### src/rtl/fetch_controller.sv
// fetch_controller
//   Sequences instruction fetch around the program counter. Issues PC addresses to
//   instruction memory over a req/ready + rvalid handshake with at most one request
//   outstanding, hands each fetched instruction to decode over valid/ready, and applies
//   branch/jump redirects while discarding stale responses.
//
//   Optional feature macro: FETCH_TIMEOUT_EN
//     defined   - WAIT-state cycle counter; after TIMEOUT_CYCLES without a response
//                 fetch_err is set (sticky until start/reset) and the FSM returns to IDLE.
//     undefined - no counter, fetch_err tied low, WAIT waits indefinitely.
//
// Ports
//   clock, reset_n            clock (rising edge), asynchronous active-low reset
//   start                     pulse in IDLE: begin fetching from fetch_pc
//   redirect_valid/_pc        redirect request and target (bits [1:0] ignored)
//   imem_req/_addr            fetch request and address to instruction memory
//   imem_ready                request accepted when imem_req && imem_ready
//   imem_rvalid/_rdata        response valid and instruction
//   inst_valid/_data/_pc      instruction presented to decode
//   inst_ready                decode consumes when inst_valid && inst_ready
//   fetch_pc                  next PC to be requested
//   fetch_err                 sticky fetch timeout flag
module fetch_controller #(
  parameter int unsigned XLEN           = 64,
  parameter int unsigned INST_W         = 32,
`ifdef FETCH_TIMEOUT_EN
  parameter int unsigned TIMEOUT_CYCLES = 255,
`endif
  parameter logic [XLEN-1:0] RESET_PC   = '0
) (
  input  logic              clock,
  input  logic              reset_n,
  input  logic              start,
  input  logic              redirect_valid,
  input  logic [XLEN-1:0]   redirect_pc,
  output logic              imem_req,
  output logic [XLEN-1:0]   imem_addr,
  input  logic              imem_ready,
  input  logic              imem_rvalid,
  input  logic [INST_W-1:0] imem_rdata,
  output logic              inst_valid,
  output logic [INST_W-1:0] inst_data,
  output logic [XLEN-1:0]   inst_pc,
  input  logic              inst_ready,
  output logic [XLEN-1:0]   fetch_pc,
  output logic              fetch_err
);

  typedef enum logic [1:0] {
    ST_IDLE,
    ST_FETCH,
    ST_WAIT,
    ST_HOLD
  } state_t;

  localparam logic [XLEN-1:0] PC_MASK = {{(XLEN-2){1'b1}}, 2'b00};

  state_t              state_q;
  logic [XLEN-1:0]     fetch_pc_q;
  logic [XLEN-1:0]     req_pc_q;
  logic [XLEN-1:0]     inst_pc_q;
  logic [INST_W-1:0]   inst_data_q;
  logic                inst_valid_q;
  logic                drop_q;
  logic [XLEN-1:0]     redir_pc_d;
  logic [XLEN-1:0]     pc_plus4_d;

  assign redir_pc_d = redirect_pc & PC_MASK;
  assign pc_plus4_d = fetch_pc_q + XLEN'(4);

`ifdef FETCH_TIMEOUT_EN
  localparam int unsigned CNT_W = $clog2(TIMEOUT_CYCLES + 1);
  logic [CNT_W-1:0] to_cnt_q;
  logic             fetch_err_q;
  logic             timeout_d;

  // Fires on the TIMEOUT_CYCLES-th consecutive WAIT cycle without a response.
  assign timeout_d = (state_q == ST_WAIT) && !imem_rvalid &&
                     (to_cnt_q == CNT_W'(TIMEOUT_CYCLES - 1));
  assign fetch_err = fetch_err_q;

  always_ff @(posedge clock or negedge reset_n) begin
    if (!reset_n) begin
      to_cnt_q    <= '0;
      fetch_err_q <= 1'b0;
    end else begin
      if (state_q == ST_WAIT && !imem_rvalid && !timeout_d) begin
        to_cnt_q <= to_cnt_q + CNT_W'(1);
      end else begin
        to_cnt_q <= '0;
      end
      if (timeout_d) begin
        fetch_err_q <= 1'b1;
      end else if (state_q == ST_IDLE && start) begin
        fetch_err_q <= 1'b0;
      end
    end
  end
`else
  assign fetch_err = 1'b0;
`endif

  assign imem_req   = (state_q == ST_FETCH);
  assign imem_addr  = fetch_pc_q;
  assign fetch_pc   = fetch_pc_q;
  assign inst_valid = inst_valid_q;
  assign inst_data  = inst_data_q;
  assign inst_pc    = inst_pc_q;

  always_ff @(posedge clock or negedge reset_n) begin
    if (!reset_n) begin
      state_q      <= ST_IDLE;
      fetch_pc_q   <= RESET_PC;
      req_pc_q     <= '0;
      inst_pc_q    <= '0;
      inst_data_q  <= '0;
      inst_valid_q <= 1'b0;
      drop_q       <= 1'b0;
    end else begin
      case (state_q)
        ST_IDLE: begin
          if (redirect_valid) begin
            fetch_pc_q <= redir_pc_d;
          end
          if (start) begin
            state_q <= ST_FETCH;
          end
        end
        ST_FETCH: begin
          if (imem_ready) begin
            req_pc_q <= fetch_pc_q;
            // A redirect in the acceptance cycle makes the just-issued request stale.
            drop_q   <= redirect_valid;
            state_q  <= ST_WAIT;
          end
          if (redirect_valid) begin
            fetch_pc_q <= redir_pc_d;
          end else if (imem_ready) begin
            fetch_pc_q <= pc_plus4_d;
          end
        end
        ST_WAIT: begin
          if (redirect_valid) begin
            fetch_pc_q <= redir_pc_d;
          end
`ifdef FETCH_TIMEOUT_EN
          if (timeout_d) begin
            drop_q  <= 1'b0;
            state_q <= ST_IDLE;
          end else
`endif
          if (imem_rvalid) begin
            drop_q <= 1'b0;
            if (drop_q || redirect_valid) begin
              state_q <= ST_FETCH;
            end else begin
              inst_data_q  <= imem_rdata;
              inst_pc_q    <= req_pc_q;
              inst_valid_q <= 1'b1;
              state_q      <= ST_HOLD;
            end
          end else if (redirect_valid) begin
            drop_q <= 1'b1;
          end
        end
        ST_HOLD: begin
          if (redirect_valid) begin
            fetch_pc_q <= redir_pc_d;
          end
          if (redirect_valid || inst_ready) begin
            inst_valid_q <= 1'b0;
            state_q      <= ST_FETCH;
          end
        end
        default: state_q <= ST_IDLE;
      endcase
    end
  end

endmodule

### config.mk
export PLATFORM = asap7
export DESIGN_NAME = fetch_controller
export DESIGN_NICKNAME = d
export VERILOG_FILES = /design/src/rtl/fetch_controller.sv
export SDC_FILE = /design/constraint.sdc
export NUM_CORES = 1
export LEC_CHECK = 0
export BUFFER_PORTS_ARGS = -buffer_cell BUFx2_ASAP7_75t_R
export CAP_MARGIN = 20
export CORE_MARGIN = 1
export CORE_UTILIZATION = 50
export CORNER = WC
export DETAILED_ROUTE_END_ITERATION = 8
export PLACE_DENSITY = 0.79
export SLEW_MARGIN = 25
export SYNTH_ARGS = -nofsm -noshare
export SYNTH_HDL_FRONTEND = slang
export SYNTH_SLANG_ARGS = --single-unit
### constraint.sdc
# times in ps, capacitances in fF
create_clock -name clock -period 500 [get_ports clock]
set_input_delay 25 -clock clock [delete_from_list [all_inputs] [get_ports clock]]
set_output_delay 25 -clock clock [all_outputs]
set_load 2 [all_outputs]
== Word level (Yosys, flattened, before mapping) ==
Cells that the tools add are included.

* Logic and storage cells: 50
* Register bits after elaboration: 228

* Add/sub/neg operators: 1
* Reductions and logical operators: 12
* Bitwise logic cells: 1
* Multiplexer cells: 18
* Equal/unequal tests: 11

{| class="wikitable"
|+ Operators by type and width
! kind !! number
|-
| $mux 64 || 3
|-
| $pmux 64 s2 || 1
|-
| $add 64x3->64 const B || 1
|-
| $mux 2 || 5
|-
| $ne 2x2->1 const B || 4
|-
| $pmux 2 s4 || 1
|-
| $reduce_and 4->1 || 2
|-
| $mux 1 || 6
|-
| $reduce_and 3->1 || 2
|-
| $eq 2x2->1 const B || 2
|-
| $ne 2x1->1 const B || 2
|-
| $pmux 1 s2 || 2
|-
| $reduce_and 2->1 || 2
|-
| $reduce_bool 2->1 || 2
|-
| $ne 3x2->1 const B || 1
|-
| $ne 3x3->1 const B || 1
|-
| $reduce_or 3->1 || 1
|-
| $eq 2x1->1 const B || 1
|-
| $logic_not 2->1 || 1
|-
| $logic_or 1x1->1 || 2
|-
| $not 1->1 || 1
|}

== Logic depth before layout (Yosys ltp) ==
* Depth after elaboration: 4
* Mapped depth: 9
* Mapped depth without buffers: 6

== Worst setup path before layout ==
OpenSTA, ideal clock, no wires.

* Kind: flip-flop to flip-flop
* From: register fetch_pc_q[2] (netlist: fetch_pc[2])
* To: register fetch_pc_q[21] (netlist: fetch_pc[21])
* Library setup time: 10.9 ps
* Stages on the path, launching flop included: 9
* Setup slack: -63.1 ps
* Arrival: 552.1 ps
* Cells stage by stage: DFFASRHQNx1 -> OR4x1 -> BUFx3 -> OR3x1 -> OR5x1 -> OR2x2 -> OR3x1 -> OA211x2 -> BUFx3

* Word-level cells in the longest chain between the ends: 4

{| class="wikitable"
|+ Ends and longest elaborated chain
! element !! RTL line !! RTL
|-
| start: declaration || 59 || <nowiki>logic [XLEN-1:0] fetch_pc_q;</nowiki>
|-
| start signal: assignment || 123 || <nowiki>fetch_pc_q <= redir_pc_d;</nowiki>
|-
| start signal: assignment || 137 || <nowiki>fetch_pc_q <= redir_pc_d;</nowiki>
|-
| start signal: assignment || 139 || <nowiki>fetch_pc_q <= pc_plus4_d;</nowiki>
|-
| $add 64x3->64 || 69 || <nowiki>assign pc_plus4_d = fetch_pc_q + XLEN'(4);</nowiki>
|-
| $mux 64 || 138 || <nowiki>end else if (imem_ready) begin</nowiki>
|-
| $mux 64 || 136 || <nowiki>if (redirect_valid) begin</nowiki>
|-
| $pmux 64 s2 || 120 || <nowiki>case (state_q)</nowiki>
|}

Every way passes these cells. The select of a mux whose other input is x is not followed.
A chain may end at the register's enable or synchronous reset.

== Worst setup path in the final report ==
* From: register fetch_pc_q[21] (netlist: fetch_pc[21])
* To: register fetch_pc_q[42] (netlist: fetch_pc[42])

The elaborated chain is that of the path after synthesis.

==> metrics.log <==
INFO  metric min_period_over_period = 106%
INFO  metric dp_hpwl = 3440 microns
INFO  metric intPower = 1.40 mW
INFO  metric io-pin-count = 330
INFO  metric min_path_type = primary input to register
INFO  metric report.power.total = 2.17 mW
INFO  metric synth_xor_xnor_area_share = 1.53%
INFO  metric ys_seq_elements = 222
INFO  metric number_of_buffers_created_by_cts = 27
INFO  metric p_sw = 0.766 mW
INFO  metric num-nets-final = 2273
INFO  metric synthMostInstantiatedCell = DFFASRHQNx1
INFO  metric finalSetupViolations = 31
INFO  metric max_cap_violations = 0
INFO  metric netlist.area_leader.share = 49.5%
INFO  metric critical_path_arrival = 665 ps
INFO  metric timing.critical_path.slowest_cell_delay = 110 ps
INFO  metric vias_per_cell = 6.75
INFO  metric power.combinational.fraction = 48.6%
INFO  metric maxClockFrequency = 1.89 GHz
INFO  metric clk_path_buf_depth = 3
INFO  metric drive_gt1_share = 52.2%
INFO  metric dpl-instance-area = 207 sq um
INFO  metric worst_skew_pair.late_latency = 148 ps
INFO  metric path_cells = OR5x1 > OR5x1 > OR4x1 > BUFx3 > OR4x1 > OA21x2 > OA21x2
INFO  metric synth_fa_ha_area_share = 0%
INFO  metric preCtsSetupSlack = -27.4 ps
INFO  metric slew_headroom = 45.6%
INFO  metric ant_nets = 0
INFO  metric startpoint_type = register
INFO  metric worst-setup-path-type = register to register
INFO  metric drt_iter0_markers = 429
INFO  metric vias = 15683
INFO  metric final.min_clock_period = 530 ps
INFO  metric area_fraction_in_compound_gates_after_synthesis = 18.4%
INFO  metric n_fill_cell = 1526
INFO  metric final-seq-area = 84.2 sq um
INFO  metric slew_viol_final = 0
INFO  metric avgRoutedWirePerCell = 2.16 microns
INFO  metric finalWeightedCongestion = 0.657
INFO  metric vias_in_the_first_global_route = 14414
INFO  metric ys_types = 31
INFO  metric rows = 68
INFO  metric cts_tree = built
INFO  metric ys_async_sr_fraction = 100%
INFO  metric synth.yosys.warnings = 1
INFO  metric final_cell_area = 243 sq um
INFO  metric floorplan.die_area = 418 sq um
INFO  metric tritoncts_num_sinks = 222
INFO  metric ys_seq_area_share = 49.5%
INFO  metric sum_of_overflow_across_all_layers_after_global_routing = 0
INFO  metric die_h = 20.4 microns
INFO  metric synthToLayoutAreaGrowth = 42.9%
INFO  metric htreeDepth = 1
INFO  metric skew = 16.9 ps
INFO  metric timing.critical_path.to_type = register
INFO  metric post_synth_and_or_nand_nor_area_fraction = 19.6%
INFO  metric worst_slack = -30.3 ps
INFO  metric worst-endpoint-required = 634 ps
INFO  metric report.final.hold_viol_count = 0
INFO  metric clock_tree.root_cell = BUFx4
INFO  metric grt_max_degree = 63
INFO  metric grt_first_pass_wirelength = 7570 microns
INFO  metric clkPwrFrac = 15.5%
INFO  metric synth_comb_area_leader = simple AND/OR/NAND/NOR gates
INFO  metric floorplan.initialDensity = 50.3%
INFO  metric drt-pass1-iter-count = 4
INFO  metric crit_slowest_cell = DFFASRHQNx1
INFO  metric critPathMaxFanout = 5
INFO  metric synth_area = 170 sq um
INFO  metric synthesis.instances = 1225
INFO  metric yosys_most_used_dff = DFFASRHQNx1
INFO  metric swShare = 35.3%
INFO  metric multiInputGateArea = 67.3 sq um
INFO  metric grt_setup_unrepaired = yes
INFO  metric syn_area_per_cell = 0.139 sq um
INFO  metric antenna_cells_inserted = 0
INFO  metric grt_util_all_layers = 14.1%
INFO  metric p_seq_share = 35.9%
INFO  metric power-per-cell-area = 8910 nW/um^2
INFO  metric core = 338 sq um
INFO  metric critPathBufInv = 1
INFO  metric detail_route.drc_violations = 0
INFO  metric synth.top_cells.by_area = DFFASRHQNx1, OA21x2, NAND2x1
INFO  metric status = complete, but fails checks
INFO  metric io_buffers = 320
INFO  metric vdd.ir_drop.worst = 2890 uV
INFO  metric static_leakage = 2400 nW
INFO  metric drt-total-wl = 5010 microns
INFO  metric chipWidth = 20.4 microns
INFO  metric synth_top_cell_by_area = DFFASRHQNx1
INFO  metric cp_top_delay_family = simple AND/OR/NAND/NOR gates
INFO  metric worst-slew-pin-transition = 174 ps
INFO  metric ys_top_cells_by_count = DFFASRHQNx1, INVx1, BUFx2
INFO  metric clk_pin_slew = 24 ps
INFO  metric violations = setup timing
## kinds of logic (layout without fill, tap and decap cells)
logic type             count (synthesis)  count (layout)
buffers and inverters                319            1054
flip-flops                           222             222
other                                  2             229
XOR/XNOR                              16              16
AO/OA/AOI/OAI                        302             302
AND/OR/NAND/NOR                      364             364
## sequential cells by signal, indices dropped and copies added, names as in the netlist
signal	cells
inst_pc	62
fetch_pc	62
inst_valid	1
req_pc_q	62
inst_data	32
drop_q	1
state_q	2
## tightest hold or removal path: cells and delay by family
kind | cells | cell delay [ps]
compound gates | 1 | 41
buf+inv | 3 | 109
## layer usage
layer / track usage, % / wire length [microns] / vias up
M1: - / - / 5624
M5: 3.31 / 215 / 0
M7: 0 / 0 / -
M2: 31.9 / 1490 / 8263
M6: 0 / 0 / 0
M4: 3.72 / 796 / 275
M3: 30.1 / 2510 / 1521
## through the flow
step,hold WS (ps),TNS [ps],util [%],cells
6_report,6.51,-454,71.9,2323
4_1_cts,0.227,-248,71.5,2310
3_3_place_gp,51.9,-249,61.1,1887
3_5_place_dp,53.0,-409,61.3,1889
5_1_grt,1.20,-666,71.9,2323
2_1_floorplan,-3.25,-720,-,1452
## worst paths after layout
path,startpoint,slack [ps],end,cells after the start
worst max-delay path,fetch_pc[21]$_DFFE_PN0P_,-30,fetch_pc[42]$_DFFE_PN0P_,7
worst min-delay path,redirect_valid,7,fetch_pc[35]$_DFFE_PN0P_,4
worst max register to register,fetch_pc[21]$_DFFE_PN0P_,-30,fetch_pc[42]$_DFFE_PN0P_,7
worst min register to register,req_pc_q[3]$_DFFE_PN0P_,93,inst_pc[3]$_DFFE_PN0P_,2
max in group asynchronous,reset_n,364,fetch_pc[16]$_DFFE_PN0P_,7
min in group asynchronous,reset_n,30,inst_data[4]$_DFFE_PN0P_,6
## final cells by class
type                            instances  area share [%]
Multi-Input combinational cell        682            27.7
Clock inverter                          2          0.0600
Sequential cell                       222            34.6
Tie cell                              229            4.12
Timing Repair Buffer                  838            26.1
Clock buffer                           44            2.72
Inverter                              170            3.07
Tap cell                              136            1.63
## placed cells by master, fill, tap and decap left out, types with 2 or more instances in the layout
| cell type | synthesis | routed |
|---|---|---|
| AO221x1 | 4 | 4 |
| BUFx4 | 0 | 3 |
| OAI22x1 | 5 | 5 |
| NAND2x1 | 136 | 136 |
| NOR2x1 | 7 | 6 |
| BUFx12f | 0 | 2 |
| OR2x2 | 20 | 20 |
| AOI21x1 | 4 | 4 |
| AND3x1 | 9 | 9 |
| BUFx8 | 0 | 33 |
| OA211x2 | 17 | 17 |
| BUFx6f | 2 | 13 |
| INVx2 | 0 | 2 |
| OR3x1 | 60 | 60 |
| INVx3 | 0 | 2 |
| XNOR2x2 | 14 | 14 |
| OR5x1 | 21 | 21 |
| OAI21x1 | 25 | 25 |
| BUFx2 | 141 | 789 |
| AND2x2 | 56 | 56 |
| INVx1 | 170 | 168 |
| TIELOx1 | 1 | 7 |
| DFFASRHQNx1 | 222 | 222 |
| OA21x2 | 139 | 139 |
| OR4x2 | 5 | 5 |
| BUFx10 | 0 | 2 |
| AO22x1 | 4 | 4 |
| AO21x1 | 91 | 91 |
| XNOR2x1 | 2 | 2 |
| OR4x1 | 48 | 48 |
| BUFx3 | 6 | 38 |
| TIEHIx1 | 1 | 222 |
| AOI22x1 | 10 | 10 |
| OR5x2 | 2 | 2 |
## power groups by stage
stage                     Sequential (mW)  Clock, mW  Combinational, mW
after floorplan                     0.782          0              0.662
after global placement              0.778          0              0.928
after detailed placement            0.781          0              0.944
after CTS                           0.772      0.337               1.03
after global routing                0.785      0.350               1.10
final                               0.777      0.337               1.05
## what timing repair did
item,in CTS,in global routing
pin swaps,36,29
setup buffers,19,9
setup endpoints to repair,30,49
hold endpoints to repair,212,5
gates cloned,0,0
hold buffers,356,5
(Power assumes the default switching activity.)
